This design was run with a modified .lib file in place of the original IHP SG13G2 PDK's. Gate delays, capacitances and power were changed (see the excerpt below), so these are not the results of the original IHP SG13G2. The PDK's .lef, .gds and wire RC files are unchanged.

[config.mk]
export PLATFORM = ihp-sg13g2
export DESIGN_NAME = instr_rom_fetch
export DESIGN_NICKNAME = d
export VERILOG_FILES = /design/src/rtl/cpu_pkg.sv /design/src/rtl/rsp_fifo.sv /design/src/rtl/instr_rom_fetch.sv
export SDC_FILE = /design/constraint.sdc
export NUM_CORES = 1
export LEC_CHECK = 0
export BUFFER_PORTS_ARGS = -buffer_cell sg13g2_buf_2
export CORE_ASPECT_RATIO = 0.6
export CORE_MARGIN = 17
export CORE_UTILIZATION = 45
export CTS_CLUSTER_DIAMETER = 150
export DETAILED_ROUTE_END_ITERATION = 6
export LIB_FILES = /design/modified/sg13g2_stdcell_typ_1p20V_25C.lib
export PLACE_DENSITY = 0.72
export SETUP_SLACK_MARGIN = 0.2
export SYNTH_ARGS = -nofsm -noshare
export SYNTH_HDL_FRONTEND = slang
export SYNTH_SLANG_ARGS = --single-unit
[constraint.sdc]
create_clock -name clk -period 0.8 [get_ports clk]
set_clock_uncertainty 0.1 [all_clocks]
set_input_delay 0.04 -clock clk [delete_from_list [all_inputs] [get_ports clk]]
set_output_delay 0.04 -clock clk [all_outputs]
set_load 0.01 [all_outputs]
[src/rtl/cpu_pkg.sv]
// Shared CPU definitions: fault codes, NOP encoding
// and the built-in boot program for the instruction ROM.
package cpu_pkg;

  localparam logic [1:0] FAULT_NONE     = 2'd0;
  localparam logic [1:0] FAULT_MISALIGN = 2'd1;
  localparam logic [1:0] FAULT_RANGE    = 2'd2;

  localparam logic [15:0] NOP = 16'h0000;

  localparam logic [15:0] PROG_W0   = 16'h1000;
  localparam logic [15:0] PROG_W1   = 16'h6200;
  localparam logic [15:0] PROG_W2   = 16'hBF00;
  localparam logic [15:0] PROG_W3   = 16'h0000;
  localparam logic [15:0] PROG_FILL = 16'h1000;

  // Boot image: four program words, four fill words, zeros beyond.
  function automatic logic [15:0] default_word(input int unsigned idx);
    logic [15:0] w;
    w = 16'h0000;
    if (idx == 0) w = PROG_W0;
    else if (idx == 1) w = PROG_W1;
    else if (idx == 2) w = PROG_W2;
    else if (idx == 3) w = PROG_W3;
    else if (idx < 8) w = PROG_FILL;
    return w;
  endfunction

endpackage

[src/rtl/rsp_fifo.sv]
// Synchronous FIFO with occupancy count and flush.
// Flush drops stored entries but keeps a same-edge push.
module rsp_fifo #(
  parameter int W     = 34,
  parameter int DEPTH = 2,
  parameter int CW    = $clog2(DEPTH + 1)
) (
  input  logic          clk,
  input  logic          rst,
  input  logic          flush,
  input  logic          push,
  input  logic [W-1:0]  push_data,
  input  logic          pop,
  output logic [W-1:0]  pop_data,
  output logic [CW-1:0] count
);

  localparam int PW = (DEPTH > 1) ? $clog2(DEPTH) : 1;

  logic [W-1:0]  mem [DEPTH];
  logic [PW-1:0] wr_ptr;
  logic [PW-1:0] rd_ptr;

  function automatic logic [PW-1:0] inc(input logic [PW-1:0] p);
    return (p == PW'(DEPTH - 1)) ? '0 : p + 1'b1;
  endfunction

  assign pop_data = mem[rd_ptr];

  // Storage write; slot contents need no reset.
  always_ff @(posedge clk) begin
    if (push) mem[wr_ptr] <= push_data;
  end

  // Pointer and count update; flush collapses to the new push only.
  always_ff @(posedge clk or posedge rst) begin
    if (rst) begin
      wr_ptr <= '0;
      rd_ptr <= '0;
      count  <= '0;
    end else if (flush) begin
      rd_ptr <= wr_ptr;
      wr_ptr <= push ? inc(wr_ptr) : wr_ptr;
      count  <= push ? CW'(1) : '0;
    end else begin
      if (push) wr_ptr <= inc(wr_ptr);
      if (pop) rd_ptr <= inc(rd_ptr);
      count <= count + CW'(push) - CW'(pop);
    end
  end

endmodule

[src/rtl/instr_rom_fetch.sv]
// Instruction ROM with request/response handshake,
// response buffering, fault tagging and redirect flush.
module instr_rom_fetch
  import cpu_pkg::*;
#(
  parameter int DATA_W     = 16,
  parameter int ADDR_W     = 16,
  parameter int DEPTH      = 8,
  parameter int FIFO_DEPTH = 2,
  parameter     INIT_FILE  = ""
) (
  input  logic              clk,
  input  logic              rst,
  input  logic              req_valid,
  output logic              req_ready,
  input  logic [ADDR_W-1:0] req_addr,
  input  logic              flush,
  output logic              rsp_valid,
  input  logic              rsp_ready,
  output logic [DATA_W-1:0] rsp_data,
  output logic [1:0]        rsp_fault,
  output logic [ADDR_W-1:0] rsp_addr,
  output logic              fault_sticky
);

  localparam int IW = (DEPTH > 1) ? $clog2(DEPTH) : 1;
  localparam int EW = DATA_W + 2 + ADDR_W;
  localparam int CW = $clog2(FIFO_DEPTH + 1);

  logic [DATA_W-1:0] rom [DEPTH];

  generate
    for (genvar i = 0; i < DEPTH; i++) begin : g_word
      assign rom[i] = DATA_W'(default_word(i));
    end
  endgenerate

  logic [ADDR_W-2:0] word_idx;
  logic              in_range;
  logic [1:0]        req_fault;
  logic [DATA_W-1:0] req_data;
  logic              push;
  logic              pop;
  logic [EW-1:0]     head;
  logic [CW-1:0]     count;

  assign word_idx = req_addr[ADDR_W-1:1];
  assign in_range = {1'b0, word_idx} < ADDR_W'(DEPTH);

  // Misalignment takes precedence over range fault.
  always_comb begin
    req_fault = FAULT_NONE;
    priority case (1'b1)
      req_addr[0]: req_fault = FAULT_MISALIGN;
      !in_range:   req_fault = FAULT_RANGE;
      default:     req_fault = FAULT_NONE;
    endcase
  end

  assign req_data = (req_fault == FAULT_NONE)
                  ? rom[word_idx[IW-1:0]]
                  : DATA_W'(NOP);

  assign req_ready = count < CW'(FIFO_DEPTH);
  assign rsp_valid = count != '0;
  assign push      = req_valid && req_ready;
  assign pop       = rsp_valid && rsp_ready;

  rsp_fifo #(
    .W     (EW),
    .DEPTH (FIFO_DEPTH),
    .CW    (CW)
  ) u_fifo (
    .clk       (clk),
    .rst       (rst),
    .flush     (flush),
    .push      (push),
    .push_data ({req_data, req_fault, req_addr}),
    .pop       (pop),
    .pop_data  (head),
    .count     (count)
  );

  assign {rsp_data, rsp_fault, rsp_addr} = rsp_valid ? head : '0;

  // Latch any fault the consumer actually takes.
  always_ff @(posedge clk or posedge rst) begin
    if (rst) fault_sticky <= 1'b0;
    else if (pop && rsp_fault != FAULT_NONE) fault_sticky <= 1'b1;
  end

endmodule

[ihp-sg13g2_excerpts/config.mk]
# Excerpt of ihp-sg13g2/config.mk
# A value set with ?= is a default, which the design's own settings replace.
export DONT_USE_CELLS += \
sg13g2_lgcp_1 \
sg13g2_sighold \
sg13g2_slgcp_1 \
sg13g2_dfrbp_2
export CORE_MARGIN ?= 17.5
export PLACE_DENSITY ?= 0.65
export MIN_ROUTING_LAYER    ?= Metal2
export MAX_ROUTING_LAYER    ?= Metal5
[ihp-sg13g2_excerpts/tech.lef]
# Excerpt of ihp-sg13g2/lef/sg13g2_tech.lef
LAYER Metal2
  TYPE ROUTING ;
  DIRECTION VERTICAL ;
  PITCH 0.48 ;
  WIDTH 0.20 ;
END Metal2
LAYER Metal3
  TYPE ROUTING ;
  DIRECTION HORIZONTAL ;
  PITCH 0.42 ;
  WIDTH 0.20 ;
END Metal3
LAYER Metal4
  TYPE ROUTING ;
  DIRECTION VERTICAL ;
  PITCH 0.48 ;
  WIDTH 0.20 ;
END Metal4
LAYER Metal5
  TYPE ROUTING ;
  DIRECTION HORIZONTAL ;
  PITCH 0.42 ;
  WIDTH 0.20 ;
END Metal5
# Excerpt of ihp-sg13g2/lef/sg13g2_stdcell.lef
SITE CoreSite
  CLASS CORE ;
  SIZE 0.48 BY 3.78 ;
END CoreSite
[ihp-sg13g2_excerpts/setRC.tcl]
# Excerpt of ihp-sg13g2/setRC.tcl
# Resistance in kohm and capacitance in pF, per um of wire. Final timing uses extracted values instead.
set_layer_rc -layer Metal2 -resistance 2.53519E-03 -capacitance 1.69121E-04
set_layer_rc -layer Metal3 -resistance 1.54329E-03 -capacitance 1.82832E-04
set_layer_rc -layer Metal4 -resistance 6.31424E-04 -capacitance 1.66454E-04
set_layer_rc -layer Metal5 -resistance 6.84051E-04 -capacitance 8.57431E-05
set_wire_rc -signal -resistance 2.07259E-03 -capacitance 1.73072E-04
set_wire_rc -clock -resistance 2.48603E-03 -capacitance 1.44812E-04
[ihp-sg13g2_excerpts/modified/cells.lib]
/* modified .lib (not the original values) */
/* An excerpt, not the whole library; the values are the modified ones that the flow read. It holds,
   for a selection of cell families, the type with the most total area after synthesis (run 1). Some
   cells of the worst setup path after layout (run 1) are included. Some of that path's arcs have
   their delay table, with only the index points near the path's slews and loads. Of an arc's
   conditions, only those that set its delay on the path are kept. The other tables are samples, cut
   to their first index points. Other cells, attributes and tables are omitted. */
/* /design/modified/sg13g2_stdcell_typ_1p20V_25C.lib (modified) */
library (sg13g2_stdcell_typ_1p20V_25C) {
  delay_model : table_lookup;
  capacitive_load_unit (1,pf);
  leakage_power_unit : "1pW";
  time_unit : "1ns";
  voltage_unit : "1V";
  input_threshold_pct_fall : 50;
  input_threshold_pct_rise : 50;
  nom_voltage : 1.2;
  output_threshold_pct_fall : 50;
  output_threshold_pct_rise : 50;
  slew_lower_threshold_pct_fall : 20;
  slew_lower_threshold_pct_rise : 20;
  slew_upper_threshold_pct_fall : 80;
  slew_upper_threshold_pct_rise : 80;
  power_lut_template (POWER_7x7ds1) {
    variable_1 : input_transition_time;
    variable_2 : total_output_net_capacitance;
  }
  lu_table_template (TIMING_DELAY_7x7ds1) {
    variable_1 : input_net_transition;
    variable_2 : total_output_net_capacitance;
  }
  power_lut_template (passive_POWER_7x1ds1) {
    variable_1 : input_transition_time;
  }
  cell (sg13g2_a21oi_1) {
    area : 9.072;
    cell_leakage_power : 195.756;
    pin (Y) {
      direction : "output";
      function : "!((A1*A2)+B1)";
      timing () {
        related_pin : "A1";
        timing_sense : negative_unate;
        timing_type : combinational;
        cell_rise (TIMING_DELAY_7x7ds1) {
          index_1 ("0.0186, 0.0966");
          index_2 ("0.001, 0.0234");
          values ( \
            "0.0281461, 0.107222", \
            "0.0435887, 0.126697" \
          );
        }
      }
    }
    pin (A1) {
      direction : "input";
      capacitance : 0.00304406;
    }
    pin (A2) {
      direction : "input";
      capacitance : 0.00307998;
    }
    pin (B1) {
      direction : "input";
      capacitance : 0.00290707;
    }
  }
  cell (sg13g2_and2_1) {
    area : 9.072;
    cell_leakage_power : 166.508;
    pin (X) {
      direction : "output";
      function : "(A*B)";
      timing () {
        related_pin : "A";
        timing_sense : positive_unate;
        timing_type : combinational;
        cell_rise (TIMING_DELAY_7x7ds1) {
          index_1 ("0.0186, 0.0966, 0.174");
          index_2 ("0.001, 0.0234, 0.039");
          values ( \
            "0.0430934, 0.0878033, 0.11621", \
            "0.0640167, 0.109359, 0.137717", \
            "0.0777472, 0.123627, 0.152131" \
          );
        }
      }
    }
    pin (A) {
      direction : "input";
      capacitance : 0.00340703;
    }
    pin (B) {
      direction : "input";
      capacitance : 0.0033984;
    }
  }
  cell (sg13g2_buf_1) {
    area : 7.2576;
    cell_leakage_power : 169.888;
    pin (X) {
      direction : "output";
      function : "A";
    }
    pin (A) {
      direction : "input";
      capacitance : 0.00233129;
    }
  }
  cell (sg13g2_buf_2) {
    area : 9.072;
    pin (X) {
      direction : "output";
      function : "A";
      timing () {
        related_pin : "A";
        timing_sense : positive_unate;
        timing_type : combinational;
        cell_fall (TIMING_DELAY_7x7ds1) {
          index_1 ("0.0186, 0.0966, 0.174");
          index_2 ("0.001, 0.0468");
          values ( \
            "0.0451753, 0.0907003", \
            "0.0720232, 0.11851", \
            "0.0896747, 0.137571" \
          );
        }
      }
    }
    pin (A) {
      direction : "input";
      capacitance : 0.00269784;
    }
  }
  cell (sg13g2_dfrbpq_1) {
    area : 48.9888;
    cell_leakage_power : 857.667;
    pin (Q) {
      direction : "output";
      function : "IQ";
    }
    pin (CLK) {
      direction : "input";
      capacitance : 0.00293586;
      internal_power () {
        rise_power (passive_POWER_7x1ds1) {
          index_1 ("0.0186, 0.0966");
          values ( \
            "0.00740136, 0.00714254" \
          );
        }
      }
    }
    pin (D) {
      direction : "input";
      capacitance : 0.0015048;
    }
    pin (RESET_B) {
      direction : "input";
      capacitance : 0.00539186;
    }
    ff (IQ,IQN) {
      clear : "RESET_B'";
      clocked_on : "CLK";
      next_state : "D";
    }
  }
  cell (sg13g2_dfrbpq_2) {
    area : 50.8032;
    pin (Q) {
      direction : "output";
      function : "IQ";
      timing () {
        related_pin : "CLK";
        timing_sense : non_unate;
        timing_type : rising_edge;
        cell_fall (TIMING_DELAY_7x7ds1) {
          index_1 ("0.0186, 0.0966");
          index_2 ("0.001, 0.0468");
          values ( \
            "0.15512, 0.213127", \
            "0.190067, 0.248007" \
          );
        }
      }
    }
    pin (CLK) {
      direction : "input";
      capacitance : 0.0029458;
    }
    pin (D) {
      direction : "input";
      capacitance : 0.00150868;
    }
    pin (RESET_B) {
      direction : "input";
      capacitance : 0.00543856;
    }
    ff (IQ,IQN) {
      clear : "RESET_B'";
      clocked_on : "CLK";
      next_state : "D";
    }
  }
  cell (sg13g2_inv_1) {
    area : 5.4432;
    cell_leakage_power : 68.0435;
    pin (Y) {
      direction : "output";
      function : "!(A)";
      timing () {
        related_pin : "A";
        timing_sense : negative_unate;
        timing_type : combinational;
        cell_rise (TIMING_DELAY_7x7ds1) {
          index_1 ("0.0186, 0.0966");
          index_2 ("0.001, 0.0234, 0.039");
          values ( \
            "0.0150122, 0.0619747, 0.09354", \
            "0.0290784, 0.0929867, 0.12581" \
          );
        }
      }
    }
    pin (A) {
      direction : "input";
      capacitance : 0.00332624;
    }
  }
  cell (sg13g2_mux2_1) {
    area : 18.144;
    cell_leakage_power : 384.289;
    pin (X) {
      direction : "output";
      function : "(!S*A0)+(S*A1)";
      timing () {
        related_pin : "S";
        timing_sense : negative_unate;
        timing_type : combinational;
        when : "(A0 * !A1)";
        cell_fall (TIMING_DELAY_7x7ds1) {
          index_1 ("0.0186, 0.0966, 0.174");
          index_2 ("0.001, 0.0234");
          values ( \
            "0.099797, 0.147372", \
            "0.123834, 0.171358", \
            "0.139152, 0.18659" \
          );
        }
      }
      internal_power () {
        related_pin : "S";
        rise_power (POWER_7x7ds1) {
          index_1 ("0.0186, 0.0966");
          index_2 ("0.001, 0.0234");
          values ( \
            "0.00517376, 0.0053907", \
            "0.0051217, 0.00532764" \
          );
        }
      }
    }
    pin (A0) {
      direction : "input";
      capacitance : 0.00358691;
    }
    pin (A1) {
      direction : "input";
      capacitance : 0.00372115;
    }
    pin (S) {
      direction : "input";
      capacitance : 0.0065149;
    }
  }
  cell (sg13g2_nand2b_1) {
    area : 9.072;
    cell_leakage_power : 281.673;
    pin (Y) {
      direction : "output";
      function : "!(!A_N*B)";
      internal_power () {
        related_pin : "B";
        rise_power (POWER_7x7ds1) {
          index_1 ("0.0186, 0.0966, 0.174");
          index_2 ("0.001, 0.0234, 0.039");
          values ( \
            "0.00148707, 0.00159852, 0.00157945", \
            "0.00138177, 0.00150251, 0.00152009", \
            "0.00147667, 0.00145859, 0.00148523" \
          );
        }
      }
    }
    pin (A_N) {
      direction : "input";
      capacitance : 0.00199554;
    }
    pin (B) {
      direction : "input";
      capacitance : 0.00269258;
    }
  }
  cell (sg13g2_nand2b_2) {
    area : 14.5152;
    pin (Y) {
      direction : "output";
      function : "!(!A_N*B)";
      timing () {
        related_pin : "A_N";
        timing_sense : positive_unate;
        timing_type : combinational;
        cell_fall (TIMING_DELAY_7x7ds1) {
          index_1 ("0.0186, 0.0966");
          index_2 ("0.001, 0.0468");
          values ( \
            "0.0606338, 0.135528", \
            "0.0881186, 0.163174" \
          );
        }
      }
    }
    pin (A_N) {
      direction : "input";
      capacitance : 0.00195772;
    }
    pin (B) {
      direction : "input";
      capacitance : 0.00499794;
    }
  }
  cell (sg13g2_nor2_2) {
    area : 10.8864;
    pin (Y) {
      direction : "output";
      function : "!(A+B)";
      timing () {
        related_pin : "A";
        timing_sense : negative_unate;
        timing_type : combinational;
        cell_rise (TIMING_DELAY_7x7ds1) {
          index_1 ("0.0186, 0.0966, 0.174");
          index_2 ("0.001, 0.0234");
          values ( \
            "0.0354551, 0.0955827", \
            "0.0564553, 0.123208", \
            "0.0671314, 0.144657" \
          );
        }
      }
    }
    pin (A) {
      direction : "input";
      capacitance : 0.00644169;
    }
    pin (B) {
      direction : "input";
      capacitance : 0.0062208;
    }
  }
  cell (sg13g2_nor4_1) {
    area : 10.8864;
    cell_leakage_power : 157.624;
    pin (Y) {
      direction : "output";
      function : "!(A+B+C+D)";
    }
    pin (A) {
      direction : "input";
      capacitance : 0.00331529;
    }
    pin (B) {
      direction : "input";
      capacitance : 0.00333333;
    }
    pin (C) {
      direction : "input";
      capacitance : 0.00329929;
    }
    pin (D) {
      direction : "input";
      capacitance : 0.00314417;
    }
  }
  cell (sg13g2_o21ai_1) {
    area : 9.072;
    cell_leakage_power : 151.968;
    pin (Y) {
      direction : "output";
      function : "!((A1+A2)*B1)";
      timing () {
        related_pin : "A1";
        timing_sense : negative_unate;
        timing_type : combinational;
        cell_rise (TIMING_DELAY_7x7ds1) {
          index_1 ("0.0186, 0.0966, 0.174");
          index_2 ("0.001, 0.0234, 0.039");
          values ( \
            "0.0528048, 0.176665, 0.261477", \
            "0.0753252, 0.202265, 0.287301", \
            "0.0899684, 0.224174, 0.309521" \
          );
        }
      }
    }
    pin (A1) {
      direction : "input";
      capacitance : 0.00330412;
    }
    pin (A2) {
      direction : "input";
      capacitance : 0.00327379;
    }
    pin (B1) {
      direction : "input";
      capacitance : 0.00314544;
    }
  }
  cell (sg13g2_or4_1) {
    area : 14.5152;
    cell_leakage_power : 274.281;
    pin (X) {
      direction : "output";
      function : "(A+B+C+D)";
      timing () {
        related_pin : "A";
        timing_sense : positive_unate;
        timing_type : combinational;
        cell_rise (TIMING_DELAY_7x7ds1) {
          index_1 ("0.0186, 0.0966");
          index_2 ("0.001, 0.0234");
          values ( \
            "0.044583, 0.0905461", \
            "0.0730158, 0.118878" \
          );
        }
      }
    }
    pin (A) {
      direction : "input";
      capacitance : 0.00269136;
    }
    pin (B) {
      direction : "input";
      capacitance : 0.00259704;
    }
    pin (C) {
      direction : "input";
      capacitance : 0.00256297;
    }
    pin (D) {
      direction : "input";
      capacitance : 0.00247758;
    }
  }
  cell (sg13g2_tiehi) {
    area : 7.2576;
    cell_leakage_power : 72.5826;
    pin (L_HI) {
      direction : "output";
      function : "1";
    }
  }
  cell (sg13g2_xnor2_1) {
    area : 14.5152;
    cell_leakage_power : 208.401;
    pin (Y) {
      direction : "output";
      function : "!(A^B)";
      timing () {
        related_pin : "A";
        timing_sense : non_unate;
        timing_type : combinational;
        cell_rise (TIMING_DELAY_7x7ds1) {
          index_1 ("0.0186, 0.0966, 0.174");
          index_2 ("0.001, 0.0234");
          values ( \
            "0.0359014, 0.123034", \
            "0.0540789, 0.144265", \
            "0.0653712, 0.162602" \
          );
        }
      }
    }
    pin (A) {
      direction : "input";
      capacitance : 0.00663371;
    }
    pin (B) {
      direction : "input";
      capacitance : 0.00600421;
    }
  }
}
Results with the modified .lib:
Word level (Yosys, flattened, before mapping)
Memories as Yosys holds them, arrays and structs flattened.
Cells that the tools add are included.
{"block": "word_totals", "latchBits": 0, "ram_bits": 68, "ff_bits": 5, "rom_bits": 128, "input_bits": 21, "wordCells": 35, "mem_count": 2, "output_inout_bits": 37}
{"memory": "(no name shown)", "words": 8, "width": 16, "rd": 1, "rd_ports_with_merged_regs": 0, "wr": 0, "line": "instr_rom_fetch.sv:61", "source": "? rom[word_idx[IW-1:0]]"}
{"memory": "u_fifo.mem", "words": 2, "width": 34, "rd": 1, "rd_ports_with_merged_regs": 0, "wr": 1, "line": "rsp_fifo.sv:20", "source": "logic [W-1:0] mem [DEPTH];"}
{"block": "op_classes", "bitwise": 1, "n_mux": 14, "magnitude_cmp": 3, "shifts": 0, "n_reduce_logical": 7, "div": 0, "mul": 0, "eq_ne": 0, "addsub": 4}
{"operator": "$mux 16", "n": 3}
{"operator": "$mux 34", "n": 1}
{"operator": "$lt 15x4->1 const B", "n": 1}
{"operator": "$mux 1", "n": 7}
{"operator": "$mux 2", "n": 3}
{"operator": "$reduce_bool 2->1", "n": 3}
{"operator": "$ge 4x4->1 const B", "n": 1}
{"operator": "$not 3->4", "n": 1}
{"operator": "$logic_and 1x1->1", "n": 3}
{"operator": "$add 1x1->1 const B", "n": 2}
{"operator": "$add 2x1->2", "n": 1}
{"operator": "$logic_not 2->1", "n": 1}
{"operator": "$lt 2x2->1 const B", "n": 1}
{"operator": "$sub 2x1->2", "n": 1}

Depth between registers and ports, before layout
Gate-level depths: netlist (run 1).
{"block": "depth", "word_depth": 5, "ltp_mapped": 5}

By module
From an unflattened synthesis (run 1), not the netlist that was laid out.
{"block": "hier_totals", "cells_unflattened": 264, "hier_area_um2": 6491.9}
{"module": "rsp_fifo", "seq_area_each_um2": 3527.2, "n_inst": 1, "cells_each": 202, "area_per_inst_um2": 5862.3}
{"module": "instr_rom_fetch", "seq_area_each_um2": 49.0, "n_inst": 1, "cells_each": 62, "area_per_inst_um2": 629.6}

Worst setup path after synthesis (run 1)
No wires, ideal clock.
{"block": "synth_timing", "kind": "register to register", "start": "reg u_fifo.count[1]", "end": "mem u_fifo.mem[0][16]", "stages_incl_launch_ff": 6, "synth_period_minus_slack_ns": 0.903, "arrival_time_ns": 0.692, "path_slack_ns": -0.103, "path_buffers": 2, "setup_time_ns": 0.110, "required_time_ns": 0.590, "cell_sequence": "dfrbpq_1 nand2b_1 buf_4 nor2_2 buf_8 mux2_1"}
{"block": "synth_via", "elab_chain_len": 4}
{"item": "start, declared", "line": "rsp_fifo.sv:15", "source": "output logic [CW-1:0] count"}
{"item": "start signal, assigned", "line": "rsp_fifo.sv:44", "source": "count <= push ? CW'(1) : '0;"}
{"item": "start signal, assigned", "line": "rsp_fifo.sv:48", "source": "count <= count + CW'(push) - CW'(pop);"}
{"item": "$lt 2x2->1", "line": "instr_rom_fetch.sv:64", "source": "assign req_ready = count < CW'(FIFO_DEPTH);"}
{"item": "$logic_and 1x1->1", "line": "instr_rom_fetch.sv:66", "source": "assign push = req_valid && req_ready;"}
{"item": "$mux 1", "line": "rsp_fifo.sv:32", "source": "if (push) mem[wr_ptr] <= push_data;"}
{"item": "$mux 1 (implied by the code)", "line": "rsp_fifo.sv:32"}
{"item": "end, declared", "line": "rsp_fifo.sv:20"}
No other way between the ends.

Worst setup path in the final report (run 1)
{"block": "layout_timing", "start": "reg u_fifo.count[1]", "end": "mem u_fifo.mem[0][13]"}
Same word-level chain as after synthesis.

The excerpt's cells in the synthesized netlist (run 1)
{"lib_cell": "dfrbpq_1", "n": 47, "area_um2": 2302.5}
{"lib_cell": "mux2_1", "n": 32, "area_um2": 580.6}
{"lib_cell": "nand2b_1", "n": 25, "area_um2": 226.8}
{"lib_cell": "o21ai_1", "n": 23, "area_um2": 208.7}
{"lib_cell": "a21oi_1", "n": 19, "area_um2": 172.4}
{"lib_cell": "buf_1", "n": 23, "area_um2": 166.9}
{"lib_cell": "inv_1", "n": 8, "area_um2": 43.5}
{"lib_cell": "nor4_1", "n": 3, "area_um2": 32.7}
{"lib_cell": "or4_1", "n": 2, "area_um2": 29.0}
{"lib_cell": "xnor2_1", "n": 2, "area_um2": 29.0}
{"lib_cell": "and2_1", "n": 2, "area_um2": 18.1}
{"lib_cell": "nor2_2", "n": 1, "area_um2": 10.9}
{"lib_cell": "buf_2", "n": 1, "area_um2": 9.1}
{"lib_cell": "tiehi", "n": 1, "area_um2": 7.3}
{"lib_cell": "types not in the excerpt (13)", "n": 48, "area_um2": 435.4}
{"lib_cell": "total", "n": 237, "area_um2": 4272.8}

Worst setup path after layout (run 1), arc by arc
Loads are pin plus wire capacitance. Wire resistance can move a delay away from a plain table lookup.
{"block": "layout_launch", "kind": "register to register", "launch_clock_arrival_ns": 0.1680}
{"lib_cell": "dfrbpq_2", "pins": "CLK->Q", "edges": "rise->fall", "wire_delay_in_ns": 0.0000, "input_transition_ns": 0.0364, "output_load_pF": 0.0116, "arc_delay_ns": 0.1764}
{"lib_cell": "buf_1", "pins": "A->X", "edges": "fall->fall", "wire_delay_in_ns": 0.0000, "input_transition_ns": 0.0290, "output_load_pF": 0.0061, "arc_delay_ns": 0.0515}
{"lib_cell": "buf_2", "pins": "A->X", "edges": "fall->fall", "wire_delay_in_ns": 0.0001, "input_transition_ns": 0.0210, "output_load_pF": 0.0088, "arc_delay_ns": 0.0537}
{"lib_cell": "nand2b_2", "pins": "A_N->Y", "edges": "fall->fall", "wire_delay_in_ns": 0.0001, "input_transition_ns": 0.0194, "output_load_pF": 0.0176, "arc_delay_ns": 0.0881}
{"lib_cell": "nor2_2", "pins": "A->Y", "edges": "fall->rise", "wire_delay_in_ns": 0.0002, "input_transition_ns": 0.0472, "output_load_pF": 0.0180, "arc_delay_ns": 0.0905}
{"lib_cell": "buf_2", "pins": "A->X", "edges": "rise->rise", "wire_delay_in_ns": 0.0002, "input_transition_ns": 0.0847, "output_load_pF": 0.0130, "arc_delay_ns": 0.0787}
{"lib_cell": "buf_8", "pins": "A->X", "edges": "rise->rise", "wire_delay_in_ns": 0.0002, "input_transition_ns": 0.0290, "output_load_pF": 0.0437, "arc_delay_ns": 0.0571}
{"lib_cell": "mux2_1", "pins": "S->X", "edges": "rise->fall", "wire_delay_in_ns": 0.0006, "input_transition_ns": 0.0253, "output_load_pF": 0.0040, "arc_delay_ns": 0.1082}
{"block": "layout_path_end", "arrival_time_ns": 0.8736, "required_time_ns": 0.7615, "path_slack_ns": -0.1121}

Results with the modified .lib:
==> results of run 1 <==
worst max path at each step:
stage,end,slack (ns),cells past startpoint
final,u_fifo.mem[0][13],-0.11,7
after global routing,rsp_data[10],-0.14,7
after CTS,rsp_data[10],-0.08,7
after floorplan,u_fifo.mem[0][16],-0.09,5
after global placement,rsp_addr[4],-0.02,6
after detailed placement,u_fifo.mem[0][31],-0.04,6
per-layer routing:
layer   routed length [um]  share of wire (%)  track usage (%)
Metal2                4450                 49             15.9
Metal3                4460                 50             13.0
Metal4                  87               0.97                0
Metal5                   0                  0                0
synthesized netlist by cell type:
master,count
sg13g2_nand3_1,2
sg13g2_a21oi_1,19
sg13g2_nor2b_1,3
sg13g2_nand2b_1,25
sg13g2_and2_1,2
sg13g2_dfrbpq_1,47
sg13g2_or3_1,2
sg13g2_nor2_2,1
sg13g2_xnor2_1,2
sg13g2_a22oi_1,2
sg13g2_buf_4,1
sg13g2_nand2_1,27
sg13g2_nor2_1,2
sg13g2_buf_2,1
sg13g2_buf_8,1
sg13g2_inv_1,8
sg13g2_mux2_1,32
sg13g2_tiehi,1
sg13g2_nand3b_1,1
sg13g2_tielo,1
sg13g2_xor2_1,2
sg13g2_buf_1,23
sg13g2_nand4_1,3
sg13g2_o21ai_1,23
sg13g2_and3_1,1
sg13g2_or4_1,2
sg13g2_nor4_1,3
final cells by class:
| class | count | share of cell area, % |
|---|---|---|
| tie | 50 | 5.87 |
| timing repair buffer | 116 | 24.1 |
| clock buffer | 15 | 2.82 |
| multi-input combinational | 154 | 29.0 |
| sequential | 47 | 37.3 |
| clock inverter | 1 | 0.0880 |
| inverter | 8 | 0.734 |
worst register-to-register path, stage delays in order, from the launching register on:
cell             delay, ns
sg13g2_dfrbpq_2       0.18
sg13g2_buf_1          0.05
sg13g2_buf_2          0.05
sg13g2_nand2b_2       0.09
sg13g2_nor2_2         0.09
sg13g2_buf_2          0.08
sg13g2_buf_8          0.06
sg13g2_mux2_1         0.11
what timing repair did:
item                       in CTS  in global routing
hold endpoints to repair       43                  0
hold buffers                   21                  0
cloned                          0                  0
resized for setup              48                 13
setup buffers                  11                  7
setup endpoints to repair      75                 75
pin swaps                       4                  8
power groups by stage:
stage               combinational (mW)  sequential (mW)  clock [mW]
finish                            2.33             3.29       0.946
floorplan                         1.33             3.20           0
detailed placement                1.80             3.32           0
global route                      2.57             3.36        1.07
CTS                               2.25             3.29       0.974
global placement                  1.76             3.30           0
cell usage in the layout, fill, tap and decap left out, drive strengths merged:
master       count
nand3            2
tiehi           42
or3              2
buf            110
xnor2            2
nor2             3
nor4             3
nand2b          25
inv              9
or4              2
tielo            8
nand3b           1
nand4            3
and3             1
o21ai           23
nor2b            3
a21oi           19
dfrbpq          47
xor2             2
nand2           27
mux2            32
dlygate4sd3     21
and2             2
a22oi            2
flip-flops by register name (all words and copies together) (netlist names):
signal,count
u_fifo.rd_ptr,1
u_fifo.wr_ptr,1
fault_sticky,1
u_fifo.count,2
u_fifo.mem,42
cell families after synthesis:
kind of cell	after synthesis	share of synthesized area [%]
AND/OR/NAND/NOR	74	15.4
XOR/XNOR	4	1.36
AO/OA/AOI/OAI	44	9.43
other	2	0.340
multiplexers	32	13.6
buffers and inverters	34	6.03
flip-flops	47	53.9
through the flow:
| step | std cells | setup TNS [ns] | power (mW) |
|---|---|---|---|
| after floorplan | 285 | -0.987 | 4.53 |
| after global placement | 336 | -0.0947 | 5.07 |
| after detailed placement | 336 | -0.277 | 5.12 |
| after CTS | 384 | -2.04 | 6.52 |
| after global routing | 391 | -6.70 | 7.00 |
| final | 391 | -3.90 | 6.57 |
==> results.txt, run 1 <==
- The run finished, with violations left.
* Failing checks: negative setup slack
* Switching power as a share of total power: a little under a third
- Pins over their fanout limit: 0
- Number of filler cells placed in the layout: 437
- At the pin with the least slew margin, the transition time is 0.184 ns.
* Synth warnings: 1
* Placer's final routability congestion estimate: 0.502
- RSZ-0062 raised after global routing: true
- In this run the worst setup path begins at u_fifo.count[1].
- Synthesis-to-layout area growth: 44.7%
- Layout Cell Area excl Fill: just over 6000 um2
* Fin crit period: 0.912 ns
* Worst Path Arrival: 0.87 ns
- Worst IR Drop VDD: 20.4 mV
- The first global-routing pass estimated 14.1 mm of wire.
- The number of global-route vias before repair came to approximately 2200.
* Final setup violation count: 69
- Number of port buffers: 49
* Drt via density: 5.08
- The internal power of the cells totals 4.52 mW.
- Number of clock sinks: 47
- By instance count, the cell type seen most on the critical path is sg13g2_buf_2.
- Pin placement for this block handled 58 I/O pins.
- Clock Path Buffers: 2
- Kind of cell adding the most delay to the critical path: buffers and inverters
- Clock share of power: 14.4%
* Drt first-iter violations: 75
* Placement Cell Area: 5120 um2
* Ant diodes: 0
- Together, buffers and inverters on the worst path number 4.
- The critical path is of the reg2reg type.
- After clock tree synthesis, the clock-pin slew on the worst setup and hold paths is 0.04 ns.
* Fin. Hold Viols: 0
- Final HPWL from detailed placement: 6.35 mm
- Average cell area after synthesis: 18.0 um2
* DR WL/cell: 23.0 um
* Post-place setup slack: -0.0413 ns
* Fraction of post-synthesis cell area in the top cell type by area: 53.9%
* Overall die width: around 160 um
- After floorplanning, the core was divided into 19 placement rows.
* CP Data Required Time: between 0.7 and 0.8 ns
- Largest fanout on the critical path: 5
* Sw power: 2.04 mW
- The floorplan step set the die height to 109 um.
- The largest single stage delay on the critical path is 0.18 ns.
* H-tree depth: 3
- Number of distinct library cells after synthesis: 27
* Routed WL: 9.00 mm
* Portion of the clock cycle consumed by the worst path in the final layout: 114%
- TritonCTS built the clock tree.
* Ranking of synthesized cells by area: sg13g2_dfrbpq_1 (54%), sg13g2_mux2_1 (14%), sg13g2_nand2b_1 (5.3%), sg13g2_o21ai_1 (4.9%), sg13g2_nand2_1 (4.6%)
- In the synthesized netlist, the number of instances is 237.
* Post-synthesis sequential area ratio: 53.9%
- Cell at the slowest stage of the critical path: sg13g2_dfrbpq_2
- The number of antenna violations at the first check in global routing was 0.
- The number of cells on the worst reg-to-reg path is 7.
* First-pass DRT Iterations: 4
- Placeable core region: 9000 um2
* DRC Markers: 0
- The share of total power dissipated in combinational logic is between 30% and 40%.
- Share of post-route cells with drive strength above 1: 29.2%
- Register area: 2310 um2
* Final design utilization: 68.7%
- GR Overflow Total: 0
- Sequential cells account for 50.1% of the total power.
- Total leakage power: between 300 and 400 nW
- The routed layout has slightly below 2000 vias.
* Number of buffers created by CTS: 9
- The final number of max-transition violations came to 0.
- Final worst hold slack: about 0.0096 ns
- In this run the critical register-to-register path is launched from u_fifo.count[1].
* Worst Slack Setup Final: -0.112 ns
- Crit path capture type: flop
- At the end of the flow, the number of nets in the layout was a little over 400.
* Worst-Skew Late Latency: 0.17 ns
- Relative max-transition margin: between 90% and 100%
* Cell area after synthesis: roughly 4300 um2
- Areal power density over the cells: 1060 nW/um2
* Maximum number of pins on one net before global-route repair: 9
* Well tap count: 0
* R2r setup slk: -0.11 ns
- Root buf cell: sg13g2_buf_4
- The tool flagged a number of max-cap violations equal to 0.
- The initial utilization of the core area, before any placement, comes to 47.5%.
- In the final layout, the multi-input gates occupy 1800 um2.
- Hold crit path type: in2async
- Critical register-to-register path endpoint: u_fifo.mem[0][13]
* Post-detailed-route count of antenna-violating nets: 0
* Library cell with the largest summed area after synthesis: sg13g2_dfrbpq_1
- The die covers 17500 um2.
- The critical path goes through buf_1, buf_2, nand2b_2, nor2_2, buf_2, buf_8, mux2_1.
- Fmax: 1100 MHz
* Total global routing track utilization: 7.14%
- STA classifies the critical path startpoint as a flop.
- After synthesis the netlist holds a flip-flop and latch count of 47.
Power figures use the tool's default switching activity.
==> run 2: changes to the inputs <==
--- a/config.mk
+++ b/config.mk
@@ -12,7 +12,7 @@
 export CTS_CLUSTER_DIAMETER = 150
 export DETAILED_ROUTE_END_ITERATION = 6
 export LIB_FILES = /design/modified/sg13g2_stdcell_typ_1p20V_25C.lib
-export PLACE_DENSITY = 0.72
+export PLACE_DENSITY = 0.69
 export SETUP_SLACK_MARGIN = 0.2
 export SYNTH_ARGS = -nofsm -noshare
 export SYNTH_HDL_FRONTEND = slang
==> constraint.sdc (replaced) <==
create_clock -name clk -period 1.05 [get_ports clk]
set_clock_uncertainty 0.1 [all_clocks]
set_input_delay 0.0525 -clock clk [delete_from_list [all_inputs] [get_ports clk]]
set_output_delay 0.0525 -clock clk [all_outputs]
set_load 0.01 [all_outputs]
Results with the modified .lib:
==> run 2 against run 1 <==
  * The flow now finishes without violations
  * First-iteration DRC count fell by 21%
  * Combinational power fell by 23%
  * Sequential power fell by 22%
  * Sequential share of layout area rose by 0.98 points
  * Flip-flop and latch count did not move
  * Power fell by 23%
==> results.txt, run 2 (synthesis results as in run 1) <==
- The setup slack at placement came to 0.0478 ns (was -0.0413 ns).
* Sum of negative setup slack: 0 ns (was -3.90 ns)
* Amount of wire on Metal4 after detailed routing: 64 um (was 87 um)
- The final number of hold-violating endpoints is 0 (unchanged).
- Largest registers: u_fifo.mem: 42 flops, u_fifo.count: 2 flops (unchanged).
- Synthesis-to-layout area growth: 41.1% (was 44.7%)
* Boundary Pins: 58 (unchanged)
* Final setup violation count: 0 (was 69)
* Drt first-iter violations: 59 (was 75)
* Worst IR Drop VDD: 10.4 mV (was 20.4 mV)
- The number of maximum-capacitance violations was 0 (unchanged).
- The clock network latency to the later pin of the worst-skew pair was 0.17 ns (about the same).
* Starting utilization of the core area: 47.5% (unchanged)
- The critical-path maximum fanout is 6 (was 5).
- The last weighted congestion value of the routability-driven placer came to 0.491 (was 0.502).
- TritonCTS clock tree: built (unchanged)
* Type of element launching the critical path: flop (unchanged)
- The area of the die was 17500 um2 (unchanged).
* Number of buffers created by CTS: 9 (unchanged)
- Worst Path Arrival: 0.84 ns (was 0.87 ns)
* Register with the most flip-flops: u_fifo.mem (unchanged)
* Number of antenna violations at the first check in global routing: 0 (unchanged)
- Maximum number of pins on one net before global-route repair: 9 (unchanged)
- The placed cell count came to 332 (was 336).
- CP Data Required Time: 1.01 ns (was 0.76 ns)
- The final non-filler cell total came to 383 (was 391).
- The post-DP HPWL is 6.47 mm (was 6.35 mm).
- The combined global-route utilization of all metal layers is 6.98% (was 7.14%).
* Final design utilization: 67.0% (was 68.7%)
* Placeable core region: 9000 um2 (unchanged)
- Routed WL: 8.85 mm (was 9.00 mm)
- The number of global-route vias before repair is 2146 (was 2210).
- The worst-case hold slack was 0.0395 ns (was 0.00958 ns).
* Placement Cell Area: 5090 um2 (was 5120 um2)
* Die Y-Extent: 109 um (unchanged)
- The flip-flop count of the largest register after layout is 42 (unchanged).
- Global-route wire length before repair: 13.7 mm (was 14.1 mm)
- Top library cells by usage in the layout, fill and taps aside: sg13g2_buf_2 (53), sg13g2_dfrbpq_1 (43), sg13g2_tiehi (42), sg13g2_mux2_1 (32) (was sg13g2_buf_2 (60), sg13g2_dfrbpq_1 (44), sg13g2_tiehi (42), sg13g2_mux2_1 (32), sg13g2_nand2_1 (27))
* Fin crit period: 0.876 ns (was 0.912 ns)
* Total power consumption of the routed design: 5.07 mW (was 6.57 mW)
- Count of nets after finishing: 399 (was 407)
* Root buf cell: sg13g2_buf_4 (unchanged)
- Areal power density over the cells: 841 nW/um2 (was 1060 nW/um2)
- Drt via density: 5.01 (was 5.08)
* Metal3 wire len: 4.29 mm (was 4.46 mm)
- The highest clock rate was 1140 MHz (was 1100 MHz).
* Relative max-transition margin: 92.9% (was 92.7%)
* GR Overflow Total: 0 (unchanged)
* Post-detailed-route count of antenna-violating nets: 0 (unchanged)
- The share of post-route cells with drive strength above 1 is 26.1% (was 29.2%).
- Portion of the clock cycle consumed by the worst path in the final layout: 83.4% (was 114%)
- Number of port buffers: 49 (unchanged)
* Worst Slack Setup Final: 0.174 ns (was -0.112 ns)
- Slew at the pin with the worst max-slew slack: 0.178 ns (was 0.184 ns)
- The final number of max-transition violations is 0 (unchanged).
* Ant diodes: 0 (unchanged)
- DRC Markers: 0 (unchanged)
- The routed length on Metal2 was 4.49 mm (was 4.45 mm).
- The leading cell type in the layout, fill and taps excluded was sg13g2_buf_2 (unchanged).
* Critical path class: reg2reg (unchanged)
* Number of clock sinks: 47 (unchanged)
* Clock Path Buffers: 2 (unchanged)
- Well tap count: 0 (unchanged)
- Total vias in the final route: 1917 (was 1988)
- The class of the most critical hold timing path is in2async (unchanged).
* H-tree depth: 3 (unchanged)
* Top Layer Used: Metal4 (unchanged)
* Crit path capture type: flop (unchanged)
- The number of detailed-route iterations in the first pass was 4 (unchanged).
* RSZ-0062 raised after global routing: true (unchanged)
- Pins over their fanout limit: 0 (unchanged)
- Clock-pin slew on the worst setup and hold paths: 0.04 ns (about the same)
- FP Rows: 19 (unchanged)
- The post-route standard cell area excluding fillers came to 6030 um2 (was 6180 um2).
* Overall die width: 160 um (unchanged)
- Result of the run: finished clean (was finished with violations)
- The average wire per cell in the routed design is 23.1 um (was 23.0 um).
- Total leakage power: 318 nW (was 312 nW)
-- run 2: cell types whose count changed in the layout (fill, tap and decap cells not counted), moves of 2 or more --
cell	before	now
sg13g2_a21oi_1	4	10
sg13g2_a21oi_2	15	9
sg13g2_buf_1	20	23
sg13g2_buf_2	60	53
sg13g2_buf_8	15	12
sg13g2_dlygate4sd3_1	21	19
sg13g2_nand2_1	27	25
sg13g2_nand2_2	0	2
-- run 2: layout make-up --
cell class,instances,area (um2)
fillers,440,2970
inverters,8,43.5
clock buffers,15,174
flip-flops and latches,47,2310
repair buffers,108,1360
multi-input cells,154,1770
clock inverters,1,5.44
tie cells,50,363
-- run 2: timing repair --
item	4_1_cts	5_1_grt
hold buffers	19	0
pin swaps	3	18
endpoints found under the setup margin	56	44
endpoints found under the hold margin	43	0
setup buffers	8	8
gates resized for setup	13	33
-- run 2: routing by layer --
metal   global-route usage (%)  vias to the layer above
Metal5                       0                        -
Metal4                       0                        0
Metal3                    12.2                       10
Metal2                    16.2                      844
Metal1                       -                     1063
-- run 2: critical path: stages, from the launching register on --
cell	delay, ns
sg13g2_dfrbpq_2	0.19
sg13g2_buf_1	0.06
sg13g2_nand2b_1	0.09
sg13g2_nor2_2	0.08
sg13g2_buf_8	0.07
sg13g2_buf_8	0.06
sg13g2_mux2_1	0.11
-- run 2: worst paths after layout --
kind	start	endpoint	slack (ns)	depth (start not counted)
hold reg to reg	fault_sticky	fault_sticky	0.15	2
setup / recovery	u_fifo.count[1]	u_fifo.mem[0][2]	0.17	6
setup reg to reg	u_fifo.count[1]	u_fifo.mem[0][2]	0.17	6
max in group asynchronous	rst	fault_sticky	0.79	2
min in group clk	req_addr[14]	u_fifo.mem[1][17]	0.05	4
hold / removal	rst	u_fifo.wr_ptr	0.04	2
-- run 2: power breakdown --
part	switching [mW]	internal [mW]
registers	0.295	2.25
clock network	0.430	0.307
logic	0.835	0.954
total	1.56	3.51
